**config.mk**
```make
export PLATFORM = ihp-sg13g2
export DESIGN_NAME = mul_issue_ctrl_flat
export DESIGN_NICKNAME = d
export VERILOG_FILES = /design/src/rtl/mul_issue_ctrl_if.sv /design/src/rtl/mul_issue_ctrl.sv /design/src/flat_wrapper.sv
export SDC_FILE = /design/constraint.sdc
export NUM_CORES = 1
export LEC_CHECK = 0
export BUFFER_PORTS_ARGS = -buffer_cell sg13g2_buf_1
export CAP_MARGIN = 20
export CELL_PAD_IN_SITES_DETAIL_PLACEMENT = 1
export CELL_PAD_IN_SITES_GLOBAL_PLACEMENT = 2
export CORE_MARGIN = 24
export CORE_UTILIZATION = 32
export CTS_BUF_LIST = sg13g2_buf_16
export DETAILED_ROUTE_END_ITERATION = 7
export PLACE_DENSITY = 0.79
export SYNTH_ARGS = -nofsm -noshare
export SYNTH_HDL_FRONTEND = slang
export SYNTH_SLANG_ARGS = --single-unit
```
**constraint.sdc**
```tcl
create_clock -name clk -period 1.4 [get_ports clk]
set_input_delay 0.07 -clock clk [delete_from_list [all_inputs] [get_ports clk]]
set_output_delay 0.07 -clock clk [all_outputs]
set_load 0.005 [all_outputs]
```
**src/rtl/mul_issue_ctrl_if.sv**
```systemverilog
// Request/response bundle between execute, the multiply sequencer and writeback.
// master = execute/writeback side, slave = mul_issue_ctrl.
interface mul_issue_ctrl_if;
  logic        in_valid;
  logic        in_ready;
  logic [2:0]  in_funct3;
  logic [31:0] in_rs1;
  logic [31:0] in_rs2;
  logic [4:0]  in_rd;
  logic        out_valid;
  logic        out_ready;
  logic [31:0] out_data;
  logic [4:0]  out_rd;

  modport master (
    output in_valid, in_funct3, in_rs1, in_rs2, in_rd, out_ready,
    input  in_ready, out_valid, out_data, out_rd
  );

  modport slave (
    input  in_valid, in_funct3, in_rs1, in_rs2, in_rd, out_ready,
    output in_ready, out_valid, out_data, out_rd
  );
endinterface

```
**src/rtl/mul_issue_ctrl.sv**
```systemverilog
// RV32M multiply sequencer in front of the shared pipelined 33x33 multiplier.
// Optional result cache for back-to-back identical ops: define MUL_RESULT_REUSE_EN.
module mul_issue_ctrl #(
  parameter int unsigned LATENCY = 4
) (
  input  logic               clk,
  input  logic               rst,
  mul_issue_ctrl_if.slave    io,
  input  logic               flush,
  output logic               busy,
  output logic [31:0]        mul_a,
  output logic [31:0]        mul_b,
  output logic [2:0]         mul_ctrl,
  input  logic [31:0]        mul_y
);

  typedef enum logic [1:0] {
    S_IDLE = 2'd0,
    S_BUSY = 2'd1,
    S_DONE = 2'd2
  } state_t;

  state_t      state_q, state_d;
  logic [3:0]  cnt_q;
  logic [31:0] a_q, b_q, data_q;
  logic [2:0]  ctrl_q;
  logic [4:0]  rd_q;

  logic        accept, capture, hit;
  logic [2:0]  in_ctrl;
  logic        funct3_unused;

  // bit 2 would select DIV/REM, which never reaches this block
  assign funct3_unused = io.in_funct3[2];

  // ctrl = {select high, B signed, A signed}
  function automatic logic [2:0] decode(input logic [1:0] f);
    logic [2:0] c;
    case (f)
      2'b00:   c = 3'b000;
      2'b01:   c = 3'b111;
      2'b10:   c = 3'b101;
      default: c = 3'b100;
    endcase
    return c;
  endfunction

  assign in_ctrl = decode(io.in_funct3[1:0]);

`ifdef MUL_RESULT_REUSE_EN
  logic        last_vld_q;
  logic [31:0] last_a_q, last_b_q, last_y_q;
  logic [2:0]  last_ctrl_q;

  // ctrl decode is one-to-one on funct3[1:0], so comparing ctrl compares funct3
  assign hit = last_vld_q && (io.in_rs1 == last_a_q) && (io.in_rs2 == last_b_q)
               && (in_ctrl == last_ctrl_q);

  always_ff @(posedge clk) begin
    if (rst) begin
      last_vld_q  <= 1'b0;
      last_a_q    <= '0;
      last_b_q    <= '0;
      last_y_q    <= '0;
      last_ctrl_q <= '0;
    end else if (flush) begin
      last_vld_q  <= 1'b0;
    end else if (capture) begin
      last_vld_q  <= 1'b1;
      last_a_q    <= a_q;
      last_b_q    <= b_q;
      last_y_q    <= mul_y;
      last_ctrl_q <= ctrl_q;
    end
  end
`else
  assign hit = 1'b0;
`endif

  always_ff @(posedge clk) begin
    if (rst) state_q <= S_IDLE;
    else     state_q <= state_d;
  end

  always_comb begin
    state_d      = state_q;
    accept       = 1'b0;
    capture      = 1'b0;
    io.in_ready  = 1'b0;
    io.out_valid = 1'b0;
    busy         = 1'b1;
    case (state_q)
      S_IDLE: begin
        io.in_ready = 1'b1;
        busy        = 1'b0;
        if (io.in_valid && !flush) begin
          accept  = 1'b1;
          state_d = hit ? S_DONE : S_BUSY;
        end
      end
      S_BUSY: begin
        if (flush) begin
          state_d = S_IDLE;
        end else if (cnt_q == 4'd1) begin
          capture = 1'b1;
          state_d = S_DONE;
        end
      end
      S_DONE: begin
        io.out_valid = 1'b1;
        // a coincident handshake still delivers; flush alone discards
        if (io.out_ready || flush) state_d = S_IDLE;
      end
      default: state_d = S_IDLE;
    endcase
  end

  always_ff @(posedge clk) begin
    if (rst) begin
      cnt_q  <= '0;
      a_q    <= '0;
      b_q    <= '0;
      ctrl_q <= '0;
      rd_q   <= '0;
      data_q <= '0;
    end else begin
      if (accept) rd_q <= io.in_rd;
      if (accept && !hit) begin
        a_q    <= io.in_rs1;
        b_q    <= io.in_rs2;
        ctrl_q <= in_ctrl;
        cnt_q  <= 4'(LATENCY);
      end else if (state_q == S_BUSY) begin
        cnt_q  <= cnt_q - 4'd1;
      end
      if (capture) data_q <= mul_y;
`ifdef MUL_RESULT_REUSE_EN
      if (accept && hit) data_q <= last_y_q;
`endif
    end
  end

  assign mul_a       = a_q;
  assign mul_b       = b_q;
  assign mul_ctrl    = ctrl_q;
  assign io.out_data = data_q;
  assign io.out_rd   = rd_q;

endmodule

```
**src/flat_wrapper.sv**
```systemverilog
// flat-port wrapper written by rule: the top's interface ports become plain ports
module mul_issue_ctrl_flat 
#(
  parameter int unsigned LATENCY = 4
)
  (clk, rst, flush, busy, mul_a, mul_b, mul_ctrl, mul_y, io_in_valid, io_in_funct3, io_in_rs1, io_in_rs2, io_in_rd, io_out_ready, io_in_ready, io_out_valid, io_out_data, io_out_rd);
  mul_issue_ctrl_if io_i ();
  input  logic clk;
  input  logic rst;
  input  logic flush;
  output logic busy;
  output logic [31:0] mul_a;
  output logic [31:0] mul_b;
  output logic [2:0] mul_ctrl;
  input  logic [31:0] mul_y;
  input wire logic [$bits(io_i.in_valid)-1:0] io_in_valid;
  input wire logic [$bits(io_i.in_funct3)-1:0] io_in_funct3;
  input wire logic [$bits(io_i.in_rs1)-1:0] io_in_rs1;
  input wire logic [$bits(io_i.in_rs2)-1:0] io_in_rs2;
  input wire logic [$bits(io_i.in_rd)-1:0] io_in_rd;
  input wire logic [$bits(io_i.out_ready)-1:0] io_out_ready;
  output wire logic [$bits(io_i.in_ready)-1:0] io_in_ready;
  output wire logic [$bits(io_i.out_valid)-1:0] io_out_valid;
  output wire logic [$bits(io_i.out_data)-1:0] io_out_data;
  output wire logic [$bits(io_i.out_rd)-1:0] io_out_rd;
  assign io_i.in_valid = io_in_valid;
  assign io_i.in_funct3 = io_in_funct3;
  assign io_i.in_rs1 = io_in_rs1;
  assign io_i.in_rs2 = io_in_rs2;
  assign io_i.in_rd = io_in_rd;
  assign io_i.out_ready = io_out_ready;
  assign io_in_ready = io_i.in_ready;
  assign io_out_valid = io_i.out_valid;
  assign io_out_data = io_i.out_data;
  assign io_out_rd = io_i.out_rd;
  mul_issue_ctrl #(.LATENCY(LATENCY)) u_core (.clk(clk), .rst(rst), .io(io_i), .flush(flush), .busy(busy), .mul_a(mul_a), .mul_b(mul_b), .mul_ctrl(mul_ctrl), .mul_y(mul_y));
endmodule
```
==> summary.md, run 1 <==
| Metric | Value |
|---|---|
| Avg WL per Cell | `roughly 29 um` |
| Fmax achieved | `823.0 MHz` |
| Final Max Tran Viols | `0` |
| Initial antenna violation count | `0` |
| Dominant cells by area after synthesis | `dfrbpq_1 57%, a21oi_1 7.4%, o21ai_1 7.0%` |
| Final WL | `26,320 um` |
| Routed vias/inst | `5.167` |
| Worst-path fanout max | `8` |
| Tap cells | `0` |
| # setup viols final | `0` |
| Slowest CP cell | `dfrbpq_1` |
| Clk Latency, worst-skew pair | `roughly 0.22 ns` |
| Worst Setup Start Kind | `register` |
| CP cell instances | `or2_1, inv_2, buf_4, buf_2, buf_1` |
| Vert. Die Dim | `between 200 and 250 um` |
| Share of layout cells above drive strength 1 | `approximately 4.9%` |
| # clock sinks | `110` |
| DR iter-0 viols | `203` |
| Final Hold Vio Count | `0` |
| Remaining DRCs | `0` |
| Slew Limit Headroom | `90.99%` |
| Max-Cap Viols | `0` |
| Main synth FF type | `dfrbpq_1` |
| Syn_area_per_cell | `18.17 um2` |
| Cell Pwr Density | `587.0 mW/mm2` |
| Port bufs | `between 200 and 250` |
| Period utilization | `between 80 and 90%` |
| Final Power | `~7.6 mW` |
| Status | `finished, violations left` |
| CTS tree | `built` |
| Worst Path Arrival | `1.15 ns` |
| Leakage | `951.6 nW` |
| Crit end category | `output pin` |
| Initial core utilization | `32.98%` |
| Max-fanout violation count | `1` |
| Synth top area share | `57.49%` |
| Max H-tree Level | `4` |
| Worst hold-check path type | `input port to register` |
| Area growth from synthesis to layout | `37.82%` |
| Setup TNS | `0 ns` |
| Synth Register Bits | `110` |
| Worst path max stage delay | `0.22 ns` |
| Post-Syn Instances | `~520` |
| Post-synth top cells | `110 x dfrbpq_1, 76 x a21oi_1, 72 x o21ai_1` |
| Clock Pin Slew Worst Setup and Hold Paths | `~0.030 ns` |
| Mapped Area | `about 0.0094 mm2` |
| Slew @ Worst Pin | `0.2260 ns` |
| Yosys cell types | `28` |
| Via count | `between 4,000 and 5,000` |
| RSZ-0062 raised after global routing | `false` |
| Clk root buf | `buf_16` |
| Maximum vdd drop | `slightly below 0.007 V` |
| Die area | `about 0.048 mm2` |
| Critical path class | `register to output pin` |
| Core Area | `0.02842 mm2` |
| Synthesis Warnings | `1` |
| Largest net degree at the start of global routing | `17` |
| Count leader, synth | `dfrbpq_1` |
| # diodes | `0` |
| Row count | `44` |
| Gr ovfl total | `0` |
| GR Util All Layers | `between 7 and 8%` |
| Violated checks | `fanout limit` |
| Setup Skew | `0.003248 ns` |
| Final antenna-violating net count | `0` |
| Num CTS Buffers | `17` |
| # IOs | `216` |
| Cell accounting for the most synthesized area | `dfrbpq_1` |
| Req. time, crit path | `~1.3 ns` |
| CTS max path bufs | `2` |
| Post-synthesis sequential area ratio | `57.49%` |
| # nets final | `1,011` |
| First-pass GRT wire length | `39,260 um` |
| DRT Pass-1 Iters | `5` |
| Post-layout min period | `roughly 1.2 ns` |
| Vias in the first global route | `between 5,000 and 6,000` |
| Die width | `219.1 um` |
| Final Wtd Congestion | `0.5802` |
| Post-DP HPWL | `around 22,000 um` |
[path summary, 6_finish.rpt]
kind	start	to	slack [ns]	cells past startpoint
min reg2reg	u_core.mul_ctrl[2]	u_core.mul_ctrl[2]	0.30	2
max reg2reg	u_core.state_q[0]	u_core.mul_a[17]	0.20	5
max	u_core.state_q[0]	io_in_ready	0.18	5
min	io_in_rs1[8]	u_core.mul_a[8]	0.03	3
[state kept, by name, summed over array words and instances (netlist names)]
name / cells
u_core.state_q: 2
u_core.io.out_rd: 5
u_core.mul_ctrl: 3
u_core.mul_a: 32
u_core.mul_b: 32
u_core.io.out_data: 32
u_core.cnt_q: 4
[kinds of logic after synthesis]
logic type	count (synthesis)	synth area share, %
AO/OA/AOI/OAI	150	14.61
other	1	0.07743
buffers and inverters	56	5.014
multiplexers	33	6.427
flip-flops	110	57.49
AND/OR/NAND/NOR	164	16.07
XOR/XNOR	2	0.3097
[area by class of cell]
cell class / instances / area (um2)
inverters: 2 / 12.70
tie cells: 110 / 798.3
clock inverters: 2 / 10.89
flip-flops and latches: 110 / 5389
clock buffers: 17 / 771.1
multi-input cells: 349 / 3507
repair buffers: 312 / 2429
fillers: 2004 / 15500
[report_power, final]
part / internal (mW) / switching [mW]
logic: 0.208 / 0.297
clock network: 1.76 / 0.894
registers: 4.39 / 0.0375
[cells in the final DEF (no fill, tap or decap), drive strengths merged]
cell,netlist,final
buf,54,322
dfrbpq,110,110
tiehi,1,110
a21oi,76,76
o21ai,72,72
nand3,71,71
nor2b,67,67
mux2,33,33
dlygate4sd3,0,7
nand2b,6,6
nor3,5,5
nor2,4,4
inv,2,4
or2,3,3
nand2,2,2
nor4,2,2
nand4,1,1
xor2,1,1
a21o,1,1
nand3b,1,1
a221oi,1,1
xnor2,1,1
or3,1,1
or4,1,1
[critical path: cells and delay by family, from the launching register on]
| family | cells | cell delay, ns |
|---|---|---|
| buffers and inverters | 4 | 0.52 |
| DFF | 1 | 0.22 |
| and+or+nand+nor | 1 | 0.19 |
[through the flow]
step | instances | setup slack (ns) | util (%) | instance area (um2) | hold WS [ns]
finish | 902 | 0.1849 | 45.45 | 12920 | 0.02826
CTS | 902 | 0.07989 | 45.44 | 12910 | 0.002369
global placement | 876 | 0.1776 | 42.28 | 12020 | 0.2417
detailed placement | 876 | 0.07806 | 42.28 | 12020 | 0.2462
global route | 902 | 0.05379 | 45.45 | 12920 | 0.005454
floorplan | 625 | 0.2752 | - | 10160 | 0.1793
[per-layer routing]
metal	track usage [%]	routed length, um	vias to the layer above
Metal1	-	-	2552
Metal2	18.11	14340	2087
Metal3	11.73	11810	22
Metal4	0.07321	169	0
Metal5	0	0	-
[what timing repair did]
item,4_1_cts,5_1_grt
setup buffers,0,0
hold endpoints to repair,7,0
hold buffers,7,0
gates resized for setup,1,2
setup endpoints to repair,1,2
(Power assumes the default switching activity.)
==> run 2, diff against run 1 <==
Settings changed: HOLD_SLACK_MARGIN set to 0.1, REMOVE_ABC_BUFFERS set to 1.
==> run 2 against run 1 <==
The flow still finishes with violations (fanout limit). Core utilization rose by 4.9 points. First-iteration DRC count rose by 4.9%. Sequential power barely moved. Clock skew barely moved. Global-route usage rose by 0.91 points. Register-to-register slack got worse by 0.04 ns. Flip-flop and latch count did not move. Setup slack got worse by 0.072 ns. Critical endpoint is now u_core.mul_a[3]. Highest routed layer unchanged.
==> summary.md, run 2 (same netlist as run 1, synthesis figures left out) <==
| Metric | Value |
|---|---|
| Largest net degree at the start of global routing | `17 (unchanged)` |
| Vias in the first global route | `5,743 (+9.4%)` |
| Storage element area | `0.005389 mm2 (unchanged)` |
| Period utilization | `91.95% (+5.2 points)` |
| Fmax achieved | `776.8 MHz (-5.6%)` |
| Row count | `44 (unchanged)` |
| CTS tree | `built` |
| Leakage | `886.3 nW (-6.9%)` |
| Core Area | `0.02842 mm2 (unchanged)` |
| CP dominant cell by count | `buf_1` |
| Slowest CP cell | `dlygate4sd3_1` |
| Worst hold-check path type | `input port to register` |
| Final Hold Vio Count | `0 (unchanged)` |
| Crit end category | `register` |
| Final WL | `29,500 um (+12%)` |
| Worst R2R Start | `u_core.state_q[0]` |
| DRT Pass-1 Iters | `4 (-1)` |
| Maximum vdd drop | `0.004244 V (-38%)` |
| Die width | `219.1 um (unchanged)` |
| Port bufs | `214 (unchanged)` |
| # setup viols final | `0 (unchanged)` |
| GR Util All Layers | `8.218% (+0.91 points)` |
| Via count | `5,179 (+11%)` |
| Tap cells | `0 (unchanged)` |
| Gr ovfl total | `0 (unchanged)` |
| Final-layout fill cell count | `1,932 (-3.6%)` |
| Initial antenna violation count | `0 (unchanged)` |
| # IOs | `216 (unchanged)` |
| Cell Area, Placed | `0.01208 mm2 (+0.54%)` |
| Worst path max stage delay | `0.35 ns (+0.13 ns)` |
| Worst Min Path Start | `mul_y[12]` |
| Worst-path fanout max | `8 (unchanged)` |
| First-pass GRT wire length | `43,880 um (+12%)` |
| Routed wl Metal4 | `339 um (+100%)` |
| Worst Setup Start Kind | `input port` |
| Clock Pin Slew Worst Setup and Hold Paths | `0.03 ns (about the same)` |
| Final Max Tran Viols | `0 (unchanged)` |
| Die area | `0.04802 mm2 (unchanged)` |
| Routed vias/inst | `5.301 (+2.6%)` |
| Post-DP HPWL | `22,180 um (+0.49%)` |
| Final antenna-violating net count | `0 (unchanged)` |
| # nets final | `1,086 (+7.4%)` |
| Num CTS Buffers | `17 (unchanged)` |
| Clk root buf | `buf_16` |
| Initial core utilization | `32.98% (unchanged)` |
| RSZ-0062 raised after global routing | `false` |
| Highest metal used | `Metal4` |
| Metal3 wire len | `13,850 um (+17%)` |
| Clk Latency, worst-skew pair | `0.21 ns (about the same)` |
| Commonest non-fill, non-tap cell in the layout | `buf_1` |
| Vert. Die Dim | `219.1 um (unchanged)` |
| Slew @ Worst Pin | `0.3617 ns (+0.1357 ns)` |
| Setup Skew | `0.002841 ns (-0.0004067 ns)` |
| CTS max path bufs | `2 (unchanged)` |
| Req. time, crit path | `1.49 ns (+0.16 ns)` |
| Slew Limit Headroom | `85.58% (-5.4 points)` |
| Area growth from synthesis to layout | `52.63%` |
| # diodes | `0 (unchanged)` |
| Post-layout util | `50.34% (+4.9 points)` |
| CP cell instances | `dlygate4sd3_1, buf_1, nand2b_1, buf_8, buf_1, o21ai_1, a21oi_1` |
| Multi-input logic area | `0.003507 mm2 (unchanged)` |
| Post-layout min period | `1.287 ns (+0.07218 ns)` |
| Avg WL per Cell | `30.19 um (+3.5%)` |
| Status | `finished, violations left` |
| Final Instance Area | `0.01431 mm2 (+11%)` |
| DR iter-0 viols | `213 (+4.9%)` |
| Remaining DRCs | `0 (unchanged)` |
| WL Metal2 | `15,310 um (+6.7%)` |
| Critical path class | `input port to register` |
| Most frequent cells in the layout | `271 x buf_1, 110 x dfrbpq_1, 110 x tiehi, 88 x dlygate4sd3_1, 76 x a21oi_1` |
| Violated checks | `fanout limit` |
| Worst Path Arrival | `1.37 ns (+0.22 ns)` |
| CP Launch Point | `io_in_valid` |
| Max H-tree Level | `4 (unchanged)` |
| Final Wtd Congestion | `0.6097 (+5.1%)` |
| Max-fanout violation count | `1 (unchanged)` |
| # clock sinks | `110 (unchanged)` |
| Max-Cap Viols | `0 (unchanged)` |
| Cell Pwr Density | `541.7 mW/mm2 (-7.7%)` |
| Share of layout cells above drive strength 1 | `4.913% (+0.035 points)` |
==> run 2: critical path, delay by kind of cell <==
kind	cells	cell delay, ns
AND/OR/NAND/NOR	1	0.31
buffers and inverters	4	0.75
AO/OA/AOI/OAI	2	0.23
==> run 2: per-stage QoR <==
stage,hold slack [ns],setup slack [ns],std cells,power (mW),setup TNS [ns]
finish,0.1201,0.1127,977,7.750,0
CTS,0.1006,0.05935,977,7.805,0
global placement,0.2429,0.1323,870,4.950,0
global route,0.1090,0.01138,977,7.997,0
floorplan,0.1227,-1.082,571,4.659,-93.53
detailed placement,0.2452,0.09186,870,4.969,0
==> run 2: final timing paths <==
| kind | to | slack (ns) | cells after the start |
|---|---|---|---|
| setup / recovery | u_core.mul_a[3] | 0.11 | 7 |
| hold / removal | u_core.io.out_data[12] | 0.12 | 3 |
| setup reg to reg | u_core.mul_a[24] | 0.16 | 6 |
| hold reg to reg | u_core.mul_ctrl[1] | 0.30 | 2 |
==> run 2: what timing repair did <==
item | 4_1_cts | 5_1_grt
gates resized for setup | 0 | 3
setup buffers | 0 | 0
hold endpoints to repair | 87 | 0
hold buffers | 88 | 0
setup endpoints to repair | 0 | 8
==> run 2: final cells by class <==
type                    instances  share of cell area, %
repair buffers                387                  26.70
tie cells                     110                  5.580
clock buffers                  17                  5.390
clock inverters                 2                0.07609
flip-flops and latches        110                  37.67
multi-input cells             349                  24.51
inverters                       2                0.07609
==> run 2: layer usage <==
metal   track usage [%]  vias to the layer above
Metal5                0                        -
Metal4                0                        0
Metal3            13.50                       50
Metal2            20.04                     2429
Metal1                -                     2700
==> run 2: report_power, final <==
group / total (mW) / internal, mW / switching, mW
clock network: 2.64 / 1.76 / 0.887
registers: 4.43 / 4.39 / 0.0395
logic: 0.677 / 0.339 / 0.337
